File: config.mk
export PLATFORM = asap7
export DESIGN_NAME = mem_stage_flat
export DESIGN_NICKNAME = d
export VERILOG_FILES = /design/src/rtl/mem_stage_if.sv /design/src/rtl/mem_stage.sv /design/src/flat_wrapper.sv
export SDC_FILE = /design/constraint.sdc
export NUM_CORES = 1
export LEC_CHECK = 0
export BUFFER_PORTS_ARGS = -buffer_cell BUFx2_ASAP7_75t_R
export CAP_MARGIN = 40
export CELL_PAD_IN_SITES_DETAIL_PLACEMENT = 1
export CELL_PAD_IN_SITES_GLOBAL_PLACEMENT = 1
export CORE_ASPECT_RATIO = 2
export CORE_MARGIN = 3
export CORE_UTILIZATION = 38
export CORNER = WC
export DETAILED_ROUTE_END_ITERATION = 8
export PLACE_DENSITY = 0.8
export SLEW_MARGIN = 20
export SYNTH_ARGS = -nofsm -noshare
export SYNTH_HDL_FRONTEND = slang
export SYNTH_SLANG_ARGS = --single-unit
export TNS_END_PERCENT = 1
File: constraint.sdc
# times in ps, capacitances in fF
create_clock -name clk -period 390 [get_ports clk]
set_input_delay 19.5 -clock clk [delete_from_list [all_inputs] [get_ports clk]]
set_output_delay 19.5 -clock clk [all_outputs]
set_load 2 [all_outputs]
File: src/rtl/mem_stage_if.sv
`timescale 1ns/1ps
// Data-memory request/acknowledge port between the MEM stage (master) and memory (slave).
// Valid/ready rule: mem_req stays high with mem_we/mem_addr/mem_wdata stable until the single-cycle mem_ack strobe; mem_rdata is valid only while mem_ack is high.
interface mem_stage_if;
  logic        mem_req;
  logic        mem_we;
  logic [15:0] mem_addr;
  logic [15:0] mem_wdata;
  logic [15:0] mem_rdata;
  logic        mem_ack;

  modport master (
    output mem_req, mem_we, mem_addr, mem_wdata,
    input  mem_rdata, mem_ack
  );

  modport slave (
    input  mem_req, mem_we, mem_addr, mem_wdata,
    output mem_rdata, mem_ack
  );
endinterface

File: src/rtl/mem_stage.sv
`timescale 1ns/1ps
// Memory-access stage: issues one req/ack access per load/store, stalls upstream while it is
// outstanding, aborts hung accesses with a watchdog, and loads the MEM/WB pipeline register.
module mem_stage #(
  parameter int TIMEOUT = 64
) (
  input  logic               clk,
  input  logic               rst_n,
  input  logic [15:0]        address,
  input  logic [15:0]        r0data,
  input  logic [15:0]        Din,
  input  logic [15:0]        instructions4,
  input  logic               wEnable,
  input  logic               mux3sels4,
  input  logic               regWrites4,
  input  logic               r0writes4,
  mem_stage_if.master        mem,
  output logic               stall,
  output logic [15:0]        wbData,
  output logic [15:0]        r0dataWB,
  output logic [15:0]        instructionsWB,
  output logic               regWritesWB,
  output logic               r0writesWB,
  output logic               err,
  output logic               dbg_state
);

  localparam int CW = (TIMEOUT > 2) ? $clog2(TIMEOUT) : 1;
  localparam logic [CW-1:0] CNT_LAST = CW'(TIMEOUT - 1);

  typedef enum logic {IDLE = 1'b0, BUSY = 1'b1} state_t;

  state_t        state, state_nxt;
  logic [CW-1:0] cnt;
  logic          access;
  logic          ack_hit;
  logic          expire;

  assign access    = wEnable | mux3sels4;
  assign dbg_state = state;

  always_ff @(posedge clk) begin
    if (!rst_n) state <= IDLE;
    else        state <= state_nxt;
  end

  // mem_ack takes priority over the watchdog when both land in the same cycle.
  always_comb begin
    state_nxt = state;
    stall     = 1'b0;
    ack_hit   = 1'b0;
    expire    = 1'b0;
    case (state)
      IDLE: begin
        if (access) begin
          stall     = 1'b1;
          state_nxt = BUSY;
        end
      end
      BUSY: begin
        if (mem.mem_ack) begin
          ack_hit   = 1'b1;
          state_nxt = IDLE;
        end else if (cnt == CNT_LAST) begin
          expire    = 1'b1;
          state_nxt = IDLE;
        end else begin
          stall = 1'b1;
        end
      end
      default: state_nxt = IDLE;
    endcase
  end

  always_ff @(posedge clk) begin
    if (!rst_n) begin
      cnt            <= '0;
      mem.mem_req    <= 1'b0;
      mem.mem_we     <= 1'b0;
      mem.mem_addr   <= '0;
      mem.mem_wdata  <= '0;
      wbData         <= '0;
      r0dataWB       <= '0;
      instructionsWB <= '0;
      regWritesWB    <= 1'b0;
      r0writesWB     <= 1'b0;
      err            <= 1'b0;
    end else begin
      case (state)
        IDLE: begin
          if (!access) begin
            wbData         <= address;
            r0dataWB       <= r0data;
            instructionsWB <= instructions4;
            regWritesWB    <= regWrites4;
            r0writesWB     <= r0writes4;
          end else begin
            cnt            <= '0;
            mem.mem_req    <= 1'b1;
            mem.mem_we     <= wEnable;
            mem.mem_addr   <= address;
            mem.mem_wdata  <= Din;
            instructionsWB <= '0;
            regWritesWB    <= 1'b0;
            r0writesWB     <= 1'b0;
          end
        end
        BUSY: begin
          // Upstream is stalled, so the EX/MEM inputs still hold the access's instruction.
          if (ack_hit) begin
            mem.mem_req    <= 1'b0;
            wbData         <= mem.mem_we ? Din : mem.mem_rdata;
            r0dataWB       <= r0data;
            instructionsWB <= instructions4;
            regWritesWB    <= regWrites4;
            r0writesWB     <= r0writes4;
          end else if (expire) begin
            mem.mem_req    <= 1'b0;
            err            <= 1'b1;
            instructionsWB <= instructions4;
            regWritesWB    <= 1'b0;
            r0writesWB     <= 1'b0;
          end else begin
            cnt            <= cnt + 1'b1;
            instructionsWB <= '0;
            regWritesWB    <= 1'b0;
            r0writesWB     <= 1'b0;
          end
        end
        default: ;
      endcase
    end
  end

endmodule

File: src/flat_wrapper.sv
// flat-port wrapper written by rule: the top's interface ports become plain ports
module mem_stage_flat 
#(
  parameter int TIMEOUT = 64
)
  (clk, rst_n, address, r0data, Din, instructions4, wEnable, mux3sels4, regWrites4, r0writes4, stall, wbData, r0dataWB, instructionsWB, regWritesWB, r0writesWB, err, dbg_state, mem_mem_req, mem_mem_we, mem_mem_addr, mem_mem_wdata, mem_mem_rdata, mem_mem_ack);
  mem_stage_if mem_i ();
  input  logic clk;
  input  logic rst_n;
  input  logic [15:0] address;
  input  logic [15:0] r0data;
  input  logic [15:0] Din;
  input  logic [15:0] instructions4;
  input  logic wEnable;
  input  logic mux3sels4;
  input  logic regWrites4;
  input  logic r0writes4;
  output logic stall;
  output logic [15:0] wbData;
  output logic [15:0] r0dataWB;
  output logic [15:0] instructionsWB;
  output logic regWritesWB;
  output logic r0writesWB;
  output logic err;
  output logic dbg_state;
  output wire logic [$bits(mem_i.mem_req)-1:0] mem_mem_req;
  output wire logic [$bits(mem_i.mem_we)-1:0] mem_mem_we;
  output wire logic [$bits(mem_i.mem_addr)-1:0] mem_mem_addr;
  output wire logic [$bits(mem_i.mem_wdata)-1:0] mem_mem_wdata;
  input wire logic [$bits(mem_i.mem_rdata)-1:0] mem_mem_rdata;
  input wire logic [$bits(mem_i.mem_ack)-1:0] mem_mem_ack;
  assign mem_mem_req = mem_i.mem_req;
  assign mem_mem_we = mem_i.mem_we;
  assign mem_mem_addr = mem_i.mem_addr;
  assign mem_mem_wdata = mem_i.mem_wdata;
  assign mem_i.mem_rdata = mem_mem_rdata;
  assign mem_i.mem_ack = mem_mem_ack;
  mem_stage #(.TIMEOUT(TIMEOUT)) u_core (.clk(clk), .rst_n(rst_n), .address(address), .r0data(r0data), .Din(Din), .instructions4(instructions4), .wEnable(wEnable), .mux3sels4(mux3sels4), .regWrites4(regWrites4), .r0writes4(r0writes4), .mem(mem_i), .stall(stall), .wbData(wbData), .r0dataWB(r0dataWB), .instructionsWB(instructionsWB), .regWritesWB(regWritesWB), .r0writesWB(r0writesWB), .err(err), .dbg_state(dbg_state));
endmodule
After elaboration in Yosys (flattened, before gate mapping)
Index checks and enable logic that the tools add are counted.
Widths: inputs -> output; s select.
{ "word_totals": {"reg_bits": 92, "input_bits": 87, "output_inout_bits": 87, "wordCells": 62} }
{ "op_classes": {"addsub": 1, "n_eq_ne": 7, "mux": 34, "bitwise": 3, "n_reduce_logical": 5} }
{ "op_table": {"columns": ["op", "count"], "rows": [
  ["$mux 16", 8],
  ["$pmux 16 s2", 3],
  ["$mux 6", 3],
  ["$mux 1", 15],
  ["$pmux 6 s2", 1],
  ["$ne 2x2->1 const B", 4],
  ["$pmux 1 s2", 4],
  ["$add 6x1->6 const B", 1],
  ["$eq 6x6->1 const B", 1],
  ["$reduce_and 2->1", 3],
  ["$reduce_and 3->1", 2],
  ["$ne 3x3->1 const B", 1],
  ["$ne 2x1->1 const B", 1],
  ["$not 1->1", 2],
  ["$or 1x1->1", 1]
]} }

Logic depth before layout (Yosys ltp)
Gate-level depths: netlist of the first run.
{ "depth": {"depth_word": 7, "depth_mapped": 7, "ltp_nobuf": 5} }

Least setup slack after synthesis of the first run
No wires, ideal clock.
{ "synth_path": {"kind": "reg-to-reg", "startpoint": "register u_core.cnt[2]", "endpoint": "register u_core.instructionsWB[11]", "setup_ps": 29.5, "t_arrival_ps": 345.3, "required_ps": 360.5, "setup_slack_ps": 15.2, "path_stages_with_launch": 6, "path_buffers": 1, "period_less_slack_ps": 374.8, "path_cell_list": "DFFHQNx1 OR4x2 OA21x2 NOR2x2 BUFx6f AND3x1"} }
{ "synth_via": {"elab_chain_cells": 7} }
{ "synth_lines": {"columns": ["item", "line_no", "text"], "rows": [
  ["start: declaration", "mem_stage.sv:34", "logic [CW-1:0] cnt;"],
  ["start signal: assignment", "mem_stage.sv:124", "cnt <= cnt + 1'b1;"],
  ["$eq 6x6->1", "mem_stage.sv:64", "end else if (cnt == CNT_LAST) begin"],
  ["$mux 1", "mem_stage.sv:64", null],
  ["$mux 1", "mem_stage.sv:61", "if (mem.mem_ack) begin"],
  ["$mux 1", "mem_stage.sv:53", "case (state)"],
  ["$mux 16", "mem_stage.sv:117", "end else if (expire) begin"],
  ["$mux 16", "mem_stage.sv:110", "if (ack_hit) begin"],
  ["$pmux 16 s2", "mem_stage.sv:89", "case (state)"],
  ["end signal: assignment", "mem_stage.sv:94", "instructionsWB <= instructions4;"],
  ["end signal: assignment", "mem_stage.sv:114", "instructionsWB <= instructions4;"],
  ["end signal: assignment", "mem_stage.sv:120", "instructionsWB <= instructions4;"],
  ["end: declaration", "mem_stage.sv:21", "output logic [15:0] instructionsWB,"]
]} }
Every way passes these cells.
A chain may end at the register's enable or synchronous reset.

Worst setup path after layout of the first run
{ "layout_path": {"startpoint": "register u_core.cnt[0]", "endpoint": "output stall"} }
{ "layout_via": {"elab_chain_cells": 4} }
{ "layout_lines": {"columns": ["item", "line_no", "text"], "rows": [
  ["$eq 6x6->1", "mem_stage.sv:64", null],
  ["$mux 1", "mem_stage.sv:64", null],
  ["$mux 1", "mem_stage.sv:61", null],
  ["$pmux 1 s2", "mem_stage.sv:53", null],
  ["end: declaration", "flat_wrapper.sv:18", "output logic stall;"]
]} }
Every way passes these cells.

==> results list, run 1 <==
- Largest fanout on the critical path: 2
- R2R cell count: 5
* Ports: 174
- Worst flop-to-flop path endpoint: u_core.cnt[2]
- Number of buffers added by the clock tree synthesis step: 9
- Aggregate negative setup slack: -2.539 ps
* Run status: finished with violations
- STA classifies the critical path endpoint as a primary output.
- Measured along the y axis, the die boundary spans 24.25 um.
- Clock share of power: 0.316
- After routing the design area is 84.53 sq um.
- Measured along the x axis, the die boundary spans 15.12 um.
* Largest incremental delay on the critical path: 91 ps
* Clock transition at the registers of the reported paths: 44 ps
* Pin count of the biggest net entering global routing: 59
* Area grow syn2layout: 33.62%
- Summed over all cells, the static leakage comes to 1025 nW.
- The final-report hold violation count came to 0.
- By startpoint and endpoint, the worst setup path is classified as flop to primary output.
- Number of detailed-route iterations in the first pass: 4
- In this run the tool buffered the top-level ports with 173 buffer cells.
- Internal cell power: 0.0004342 W
- Across every metal layer, demand over resource in global routing totals 0.06792.
- Routed WL: 2117 um
* DPL Wire Length: 1590 um
- The smallest clock period supported by the final layout is computed as 392.5 ps.
- Full die area: 366.7 sq um
- The clock tree synthesis step divided the H-tree into 3 levels.
* Peak supply drop: 2.043 mV
* Crit path arrival time: 373 ps
- Count of cells along the worst hold path: 3
- Across all register-to-register paths, the minimum setup slack is 9 ps.
- Detailed routing placed a total of 271 um of wire on M4.
- Cell area after technology mapping: 63.26 sq um
- The slowest stage of the critical path is the DFFHQNx1 cell.
- Clock latency at the later pin of the worst-skew pair: 98 ps
- Post-route antenna net violation count: 0
- Average wire per cell in the routed design: 2.379 um
- The detailed router put a total of 621 um of wire on M2.
* Starting Density: 0.3913
- For this run, design rule violations remaining after detail routing come to 0.
* Net count reported at finish: 840
* Starting DRT DRC Count: 101
- Together, buffers and inverters on the worst path number 2.
* Worst hold-check path type: input pin to flop
- CP Data Required Time: 371 ps
* Least-Margin Pin Slew: 192.0 ps
* Number of logic stages on the critical path including buffering: 5
- Startpoint of the worst hold path: Din[2]
- Of the total power, registers draw 0.421.
* GR Overflow Total: 0
- Net switching power: 0.0001558 W
* Final design utilization: 0.5229
- After synthesis the netlist holds a flip-flop and latch count of 92.
- Max-cap check violation count: 0
- The total area inside the core boundary comes to 161.7 sq um.
- The worst register-to-register path begins at u_core.cnt[0].
* Power per cell area: 6991 mW/mm^2
* Cells along the critical path: OR4x2 -> OA21x2 -> NOR2x2 -> INVx2 -> BUFx6f
* Mapped Nets: 629
* CTS root buf: BUFx4
- Before CTS, the worst setup slack after placement is 10.12 ps.
- Synthesis instantiated 22 different standard cells from the library.
* Share of cells above drive strength 1: 0.6135
* Placement row count: 66
- Setup repair after global routing could not meet its margin everywhere.
* Synthesized area per cell: 0.1167 sq um
- Yosys warnings: 1
- Violated checks: setup timing
- Power share of the combinational group: 0.263
- Placed Area: 73.64 sq um
* Antenna diode count: 0
* Placer congestion estimate: 0.5391
- Highest metal used: M5
* DR WL M3: 1031 um
- The first global-routing pass estimated 3066 um of wire.
- The clock drives 92 sinks.
- Peak Freq: 2548 MHz
* Vias in the first global route: 5488
- On the final layout, the worst clock skew is 9.011 ps.
* Number of vias in the routed layout: 5257
* Cell family with most CP delay: simple AND/OR/NAND/NOR gates
- Number of standard cells after synthesis: 542
- The clock passes through at most 2 buffers.
* Clock tree from TritonCTS: done
- Of the total power, the share spent switching nets is 0.2636.
* Share of the cycle needed by the critical path after routing: 1.007
- Detail-routed via count per cell: 5.907
* End point of the worst hold path: u_core.mem.mem_wdata[2]
- The total count of max-transition violations in the final report came to 0.
- The worst pin sits at a relative slew slack of 0.4000.
- Sequential area share after synthesis: 0.4241
- Startpoint type of the worst setup path: flop
* Number of setup violations in the final report: 1
- Final Worst Setup Slack: -2.539 ps
* Tightest hold margin: 5.707 ps
==> logic make-up (layout without fill, tap and decap cells) <==
| kind of cell | Yosys count | after routing | share of synthesized area |
|---|---|---|---|
| AOI/OAI and AO/OA | 130 | 130 | 0.2171 |
| buffers and inverters | 196 | 412 | 0.1846 |
| DFF | 92 | 92 | 0.4241 |
| and+or+nand+nor | 124 | 124 | 0.1742 |
==> registers in the layout (all words and copies together) (netlist names), 6 cells and up <==
signal and cells:
u_core.wbData 16, u_core.instructionsWB 16, u_core.cnt 6, u_core.r0dataWB 16
u_core.mem.mem_wdata 16, u_core.mem.mem_addr 16
==> cell usage after synthesis <==
cell type	n	area, sq um
AND2x2	35	3.062
AND3x1	20	1.750
AND5x1	2	0.2333
AO21x1	50	4.374
AO221x2	1	0.1604
AO32x1	1	0.1166
AOI21x1	2	0.2333
BUFx2	94	6.853
BUFx3	6	0.5249
BUFx6f	1	0.1458
DFFHQNx1	92	26.83
INVx1	95	4.155
NAND2x1	4	0.3499
NOR2x1	4	0.3499
NOR2x2	1	0.1458
OA211x2	67	7.815
OA21x2	5	0.5103
OAI21x1	2	0.2333
OAI22x1	2	0.2916
OR2x2	36	3.149
OR3x1	20	1.750
OR4x2	2	0.2333
==> power groups by stage <==
stage          logic (W)  registers (W)  clock network (W)
6_report        0.000155       0.000249           0.000186
5_1_grt         0.000165       0.000250           0.000193
4_1_cts         0.000155       0.000249           0.000188
3_5_place_dp    0.000141       0.000259                  0
3_3_place_gp    0.000139       0.000258                  0
2_1_floorplan   0.000111       0.000258                  0
==> what timing repair did <==
item | in CTS | in global routing
gates resized for setup | 4 | 0
hold buffers | 90 | 12
setup buffers | 7 | 1
pin swaps | 3 | 2
endpoints found under the setup margin | 2 | 2
hold endpoints to repair | 53 | 12
==> routing by layer <==
| metal | GRT usage | up-vias |
|---|---|---|
| M3 | 0.1456 | 278 |
| M5 | 0.04085 | 0 |
| M1 | - | 2108 |
| M6 | 0 | 0 |
| M7 | 0 | - |
| M2 | 0.09904 | 2764 |
| M4 | 0.04623 | 107 |
==> cells in the final DEF, fill, tap and decap left out, drive strengths merged <==
cell,n
NOR2,5
AOI21,2
INV,96
OAI22,2
OA21,5
OAI21,2
AND5,2
AND3,20
BUF,316
AO21,50
OR4,2
NAND2,4
AND2,35
AO32,1
DFFHQN,92
OR2,36
OA211,67
AO221,1
OR3,20
==> worst reg2reg max path: stages, from the launching register on <==
cell and delay, ps:
DFFHQNx1 91, OR4x2 75, OA21x2 46, NOR2x2 21, BUFx2 66, OA211x2 60
==> worst max path at each step <==
stage               slack (ps)              from                        end
finish                      -3     u_core.cnt[0]                      stall
global route               -17     u_core.cnt[0]                      stall
CTS                         -4     u_core.cnt[2]                      stall
detailed placement          10  u_core.dbg_state          u_core.wbData[12]
global placement            27  u_core.dbg_state          u_core.wbData[12]
floorplan                   15     u_core.cnt[2]  u_core.instructionsWB[11]
==> layout make-up <==
| class | instances | area, sq um |
|---|---|---|
| fill | 1258 | 77.13 |
| sequential | 92 | 26.83 |
| multi-input combinational | 254 | 24.76 |
| timing repair buffer | 301 | 22.19 |
| inverter | 95 | 4.170 |
| tap | 132 | 3.849 |
| clock buffer | 15 | 2.624 |
| clock inverter | 1 | 0.1166 |
==> through the flow <==
| stage | total power, W | std cells |
|---|---|---|
| after floorplan | 0.0003689 | 542 |
| after global placement | 0.0003968 | 764 |
| after detailed placement | 0.0003996 | 764 |
| after CTS | 0.0005927 | 877 |
| after global routing | 0.0006080 | 890 |
| final | 0.0005910 | 890 |
Note: power is estimated with default switching activity, not from simulation.
==> run 2, diff against run 1 <==
Settings changed: CORE_UTILIZATION 38 to 35, CTS_BUF_LIST set to BUFx8_ASAP7_75t_R, PLACE_DENSITY 0.8 to 0.78.
Clock period 390 ps to 350 ps, I/O delays scaled along.
==> results list, run 2 (synthesis gave the netlist of run 1 again) <==
- Setup repair after global routing could not meet its margin everywhere.
- Net count reported at finish: 786 (-6.4%)
* Placer congestion estimate: 0.5246 (-2.7%)
- Detail-routed via count per cell: 5.902 (about the same)
- Counting I/O delays and the setup requirement, the final critical path takes 366.2 ps.
- Run status: finished with violations
- Count of cells along the worst hold path: 3 (unchanged)
- The TritonCTS buffer count was 9 (unchanged).
- The pre-CTS worst setup slack came to -12.49 ps (-22.60 ps).
- The number of buffers inserted by port buffering came to 173 (unchanged).
* Peak Freq: 2731 MHz
- STA classifies the critical path startpoint as a flop.
- The required time at the worst-slack endpoint came to 333 ps (-38 ps).
* TritonCTS Sinks: 92 (unchanged)
- The worst clock skew was 5.840 ps (-3.171 ps).
* FF+latch area: 26.83 sq um (unchanged)
* Overall global routing resource usage: 0.06225 (-0.005666)
- Compared with the post-synthesis result, the final layout area differs by 27.70%.
* GR Overflow Total: 0 (unchanged)
* Violated checks: setup timing
* Worst setup path category: flop to primary output
* Clock tree from TritonCTS: done
- The total of fill cells in the finished design came to 1271 (+1.0%).
- The number of nets with antenna violations after detailed routing is 0 (unchanged).
- STA classifies the critical path endpoint as a primary output.
- The die area came to 387.8 sq um (+5.8%).
* Total leakage power: 976.9 nW (-4.7%)
* Starting Density: 0.3593 (-0.03199)
- Die width: 15.51 um (+2.5%)
- The signal arrival time at the worst endpoint is 349 ps (-24 ps).
* CTS root buf: BUFx8
* Average wire per cell in the routed design: 2.429 um (+2.1%)
- Aggregate negative setup slack: -221.0 ps (-218.5 ps)
* Routed WL: 2043 um (-3.5%)
- Pin count of the biggest net entering global routing: 52 (-12%)
* R2R cell count: 4 (-1)
- The fraction of layout instances using a drive strength above 1 was 0.5818 (-0.03166).
- The post-route total power was 0.0006174 W (+4.5%).
* Number of vias in the routed layout: 4964 (-5.6%)
- The final-report hold violation count is 0 (unchanged).
- In the finished design, the share of the clock period the worst path needs comes to 1.046.
- Ports: 174 (unchanged)
- The number of antenna cells inserted was 0 (unchanged).
* Least-Margin Pin Slew: 183.7 ps (-8.337 ps)
* Vias in the first global route: 5108 (-6.9%)
- The worst-path maximum fanout is 2 (unchanged).
- The min-delay analysis places its worst path in the category input pin to flop.
- The post-route worst setup slack is -16.21 ps (-13.67 ps).
- The library cell used most frequently in the layout, excluding fill and tap cells, is BUFx2.
* Max-slew violation total from the final report: 0 (unchanged)
- The area taken by multi-input logic gates is 24.90 sq um (+0.59%).
- Number of setup violations in the final report: 41 (+40)
- Commonest non-fill, non-tap cells in the layout: 230 x BUFx2, 95 x INVx1, 92 x DFFHQNx1
- Deepest clock path buffer count: 2 (unchanged)
* CTS H-tree lvls: 3 (unchanged)
- The instance area after placement is 74.90 sq um (+1.7%).
- Placeable core region: 176.1 sq um (+8.9%)
- The standard-cell row count came to 69 (+4.5%).
- The number of design-rule violations left by the first detailed-router iteration is 83 (-18%).
- Peak supply drop: 2.402 mV (+18%)
* Number of design rule violations left after detail routing: 0 (unchanged)
- DPL Wire Length: 1662 um (+4.5%)
- The worst slew margin relative to its limit came to 0.4261 (+0.02605).
- Die extent in y: 25.01 um (+3.2%)
- Final standard cell area without fillers: 80.79 sq um (-4.4%)
- Final design utilization: 0.4589 (-0.06403)
* Wire length of the first global-routing pass: 2971 um (-3.1%)
* Clock transition at the registers of the reported paths: 26 ps (-18 ps)
- The worst-skew pair later-pin latency came to 79 ps (-19 ps).
- Max-cap check violation count: 0 (unchanged)
* Power per cell area: 7643 mW/mm^2 (+9.3%)
- Number of detailed-route iterations in the first pass: 4 (unchanged)
run 2: cell types whose count changed in the layout (fill, tap and decap cells not counted), moves of 3 or more:
cell    previous run  this run
BUFx2            295       230
BUFx8              0        11
BUFx4              9         0
BUFx3              4        10
BUFx6f             2         6
BUFx24             3         0
run 2: where the power goes:
part           internal (W)  switching (W)
clock             0.0000873      0.0000831
combinational     0.0000885      0.0000779
sequential         0.000273     0.00000636
run 2: through the flow:
step,hold slack [ps],std cells
2_1_floorplan,20.36,542
6_report,12.24,841
4_1_cts,8.350,840
3_5_place_dp,47.41,782
5_1_grt,9.537,841
3_3_place_gp,47.26,782
run 2: worst max-delay path: stages (launching register included):
cell and delay, ps:
DFFHQNx1 84, OR4x2 76, OA21x2 45, NOR2x2 21
INVx2 16, BUFx6f 27
run 2: layer usage:
metal  vias to the layer above  global-route usage  routed length (um)
M7                           -                   0                   0
M6                           0                   0                   0
M5                           0             0.04347                 228
M4                         124             0.04297                 267
M3                         281              0.1201                 903
M2                        2560              0.1011                 644
M1                        1999                   -                   -
run 2: path summary, 6_finish.rpt:
| check | start | slack [ps] | endpoint |
|---|---|---|---|
| max | u_core.cnt[1] | -16 | stall |
| min | r0data[2] | 12 | u_core.r0dataWB[2] |
| max reg2reg | u_core.dbg_state | -11 | u_core.mem.mem_wdata[4] |
| min reg2reg | u_core.err | 80 | u_core.err |
run 2: final cells by class:
cell class,count,share of cell area
inverter,95,0.05162
timing repair buffer,247,0.2306
multi-input combinational,254,0.3082
tap,138,0.04981
clock buffer,11,0.02382
sequential,92,0.3321
clock inverter,4,0.003790
run 2: repair_timing:
item | 4_1_cts | 5_1_grt
hold buffers | 37 | 0
pin swaps | 2 | 4
setup endpoints to repair | 44 | 88
setup buffers | 6 | 1
gates resized for setup | 14 | 2
endpoints found under the hold margin | 19 | 0
==> run 3, diff against run 2 <==
Settings changed: PLACE_DENSITY 0.78 to 0.76.
==> results list, run 3 (synthesis gave the netlist of run 1 again) <==
- Detail-routed via count per cell: 5.927 (+0.42%)
- The global placer's final weighted congestion came to 0.5382 (+2.6%).
- The aggregate global routing overflow was 0 (unchanged).
- The time the worst path needs with I/O delays and setup is 365.5 ps (-0.7389 ps).
* Worst hold-check path type: input pin to flop
- The count of final setup violators was 11 (-73%).
- Traced cell by cell, the critical path runs through OR4x2 -> OA21x2 -> NOR2x2 -> INVx2 -> BUFx6f.
* Peak supply drop: 2.105 mV (-12%)
- The run finished, with violations left.
* Peak Freq: 2736 MHz (+0.20%)
* Ports: 174 (unchanged)
- The detail-routed net length per standard cell came to 2.433 um (+0.15%).
- The floorplan die height came to 25.01 um (unchanged).
- Tightest hold margin: 12.09 ps (-0.1565 ps)
- The switching share of power was 0.2789 (+0.007778).
* Max-slew violation total from the final report: 0 (unchanged)
- Antenna diode count: 0 (unchanged)
* Starting Density: 0.3593 (unchanged)
* Clock share of power: 0.277 (about the same)
* Full die area: 387.8 sq um (unchanged)
- The power density over the cells came to 7664 mW/mm^2 (+0.28%).
* Unrepaired setup endpoints after global routing: yes
- The worst setup path is captured at a primary output.
* Net count reported at finish: 780 (-0.76%)
- Worst setup path category: flop to primary output
- Launch instance of the worst register-to-register path: u_core.dbg_state
- Violated checks: setup timing
- The required time at the worst-slack endpoint came to 333 ps (about the same).
* Area grow syn2layout: 26.36%
- The leakage power figure was 956.8 nW (-2.1%).
- The maximum number of pins on one net before global-route repair came to 44 (-15%).
* Slew headroom: 0.5081 (+0.08197)
* Die width: 15.51 um (unchanged)
* Placeable core region: 176.1 sq um (unchanged)
- The worst-skew pair later-pin latency is 79 ps (about the same).
- The post-route DRC violation count came to 0 (unchanged).
* CTS H-tree lvls: 3 (unchanged)
- Count of port buffers added during placement: 173 (unchanged)
- The fraction of layout instances using a drive strength above 1 came to 0.5831 (+0.001302).
- The combinational share of power came to 0.267 (-0.004).
* Most common cell after layout, fill and taps aside: BUFx2
* Setup WS pre-CTS: -5.382 ps (+7.103 ps)
* Post-route antenna net violation count: 0 (unchanged)
- Max-cap check violation count: 0 (unchanged)
- Number of vias in the routed layout: 4955 (-0.18%)
- Placement row count: 69 (unchanged)
- Wire length of the first global-routing pass: 2993 um (+0.74%)
* Internal cell power: 0.0004408 W (-1.8%)
* Slowest cell on the critical path: DFFHQNx1
- Timing startpoint of the critical path: u_core.cnt[2]
- The total global-route track usage is 0.06269 (+0.0004397).
- The first-pass detailed-route iteration total came to 4 (unchanged).
- The worst clock skew came to 5.672 ps (-0.1688 ps).
- The final-report hold violation count came to 0 (unchanged).
* Share of total power in sequential cells: 0.457 (+0.004)
* Least-Margin Pin Slew: 157.4 ps (-26.23 ps)
- Cell family with most CP delay: simple AND/OR/NAND/NOR gates
* Starting DRT DRC Count: 101 (+22%)
- Number of buffers and inverters on the critical path: 2 (unchanged)
- The slack of the worst reg-to-reg path was -11 ps (about the same).
* Crit path arrival time: 348 ps (about the same)
* Commonest non-fill, non-tap cells in the layout: 233 x BUFx2, 93 x INVx1, 91 x DFFHQNx1
- Largest incremental delay on the critical path: 82 ps (-2 ps)
- STA classifies the critical path startpoint as a flop.
- In this run the most critical hold path is launched from mem_mem_ack.
* Vias in the first global route: 5123 (+0.29%)
* Clock tree from TritonCTS: done
* Routed WL: 2034 um (-0.44%)
* Deepest clock path buffer count: 2 (unchanged)
- CTS root buf: BUFx8
- TritonCTS Sinks: 92 (unchanged)
- DPL Wire Length: 1626 um (-2.1%)
- The final critical-path share of the clock period was 1.044 (-0.002111).
* Net switching power: 0.0001709 W (+2.1%)
* Number of buffers added by the clock tree synthesis step: 9 (unchanged)
- The clock transition at the registers of the reported paths is 28 ps (+2 ps).
* Largest fanout on the critical path: 2 (unchanged)
- Final Worst Setup Slack: -15.47 ps (+0.7389 ps)
[run 3: what timing repair did]
action | 4_1_cts | 5_1_grt
pin swaps | 3 | 2
gates resized for setup | 5 | 1
hold buffers | 37 | 0
hold endpoints to repair | 19 | 0
endpoints found under the setup margin | 58 | 73
setup buffers | 4 | 0
[run 3: tightest hold or removal path, cell delays in order]
cell     delay [ps]
BUFx2            20
BUFx2            31
OR3x1            29
AOI21x1          15
[run 3: final timing paths]
check,end,depth (start not counted)
max,stall,5
max reg2reg,u_core.cnt[4],5
min,u_core.cnt[0],4
min reg2reg,u_core.err,1
[run 3: final cells by class]
class,instances,area [sq um]
clock inverters,6,0.4666
fillers,1269,96.11
inverters,95,4.184
multi-input cells,254,24.76
well taps,138,4.024
repair buffers,241,17.92
clock buffers,10,1.750
flip-flops and latches,92,26.84
[run 3: per-stage QoR]
step | total power (W) | util | cell area, sq um | cells | setup TNS [ps]
after floorplan | 0.0004109 | - | 63.26 | 542 | -374.1
after global placement | 0.0004445 | 0.4238 | 74.61 | 779 | -21.26
after detailed placement | 0.0004472 | 0.4238 | 74.61 | 779 | -80.08
after CTS | 0.0006195 | 0.4540 | 79.93 | 836 | -205.7
after global routing | 0.0006358 | 0.4541 | 79.94 | 836 | -560.7
final | 0.0006127 | 0.4541 | 79.94 | 836 | -56.32
[run 3: power groups by stage]
stage | clock (W) | combinational, W | sequential (W)
after CTS | 0.000173 | 0.000167 | 0.000280
after detailed placement | 0 | 0.000159 | 0.000288
after global placement | 0 | 0.000157 | 0.000288
final | 0.000169 | 0.000163 | 0.000280
after global routing | 0.000181 | 0.000175 | 0.000281
after floorplan | 0 | 0.000124 | 0.000287
[run 3: metal layers]
| layer | track usage | up-vias | wire [um] |
|---|---|---|---|
| M7 | 0 | - | 0 |
| M1 | - | 1988 | - |
| M6 | 0 | 0 | 1 |
| M4 | 0.04028 | 113 | 241 |
| M2 | 0.1013 | 2599 | 650 |
| M3 | 0.1256 | 253 | 931 |
| M5 | 0.04103 | 2 | 210 |
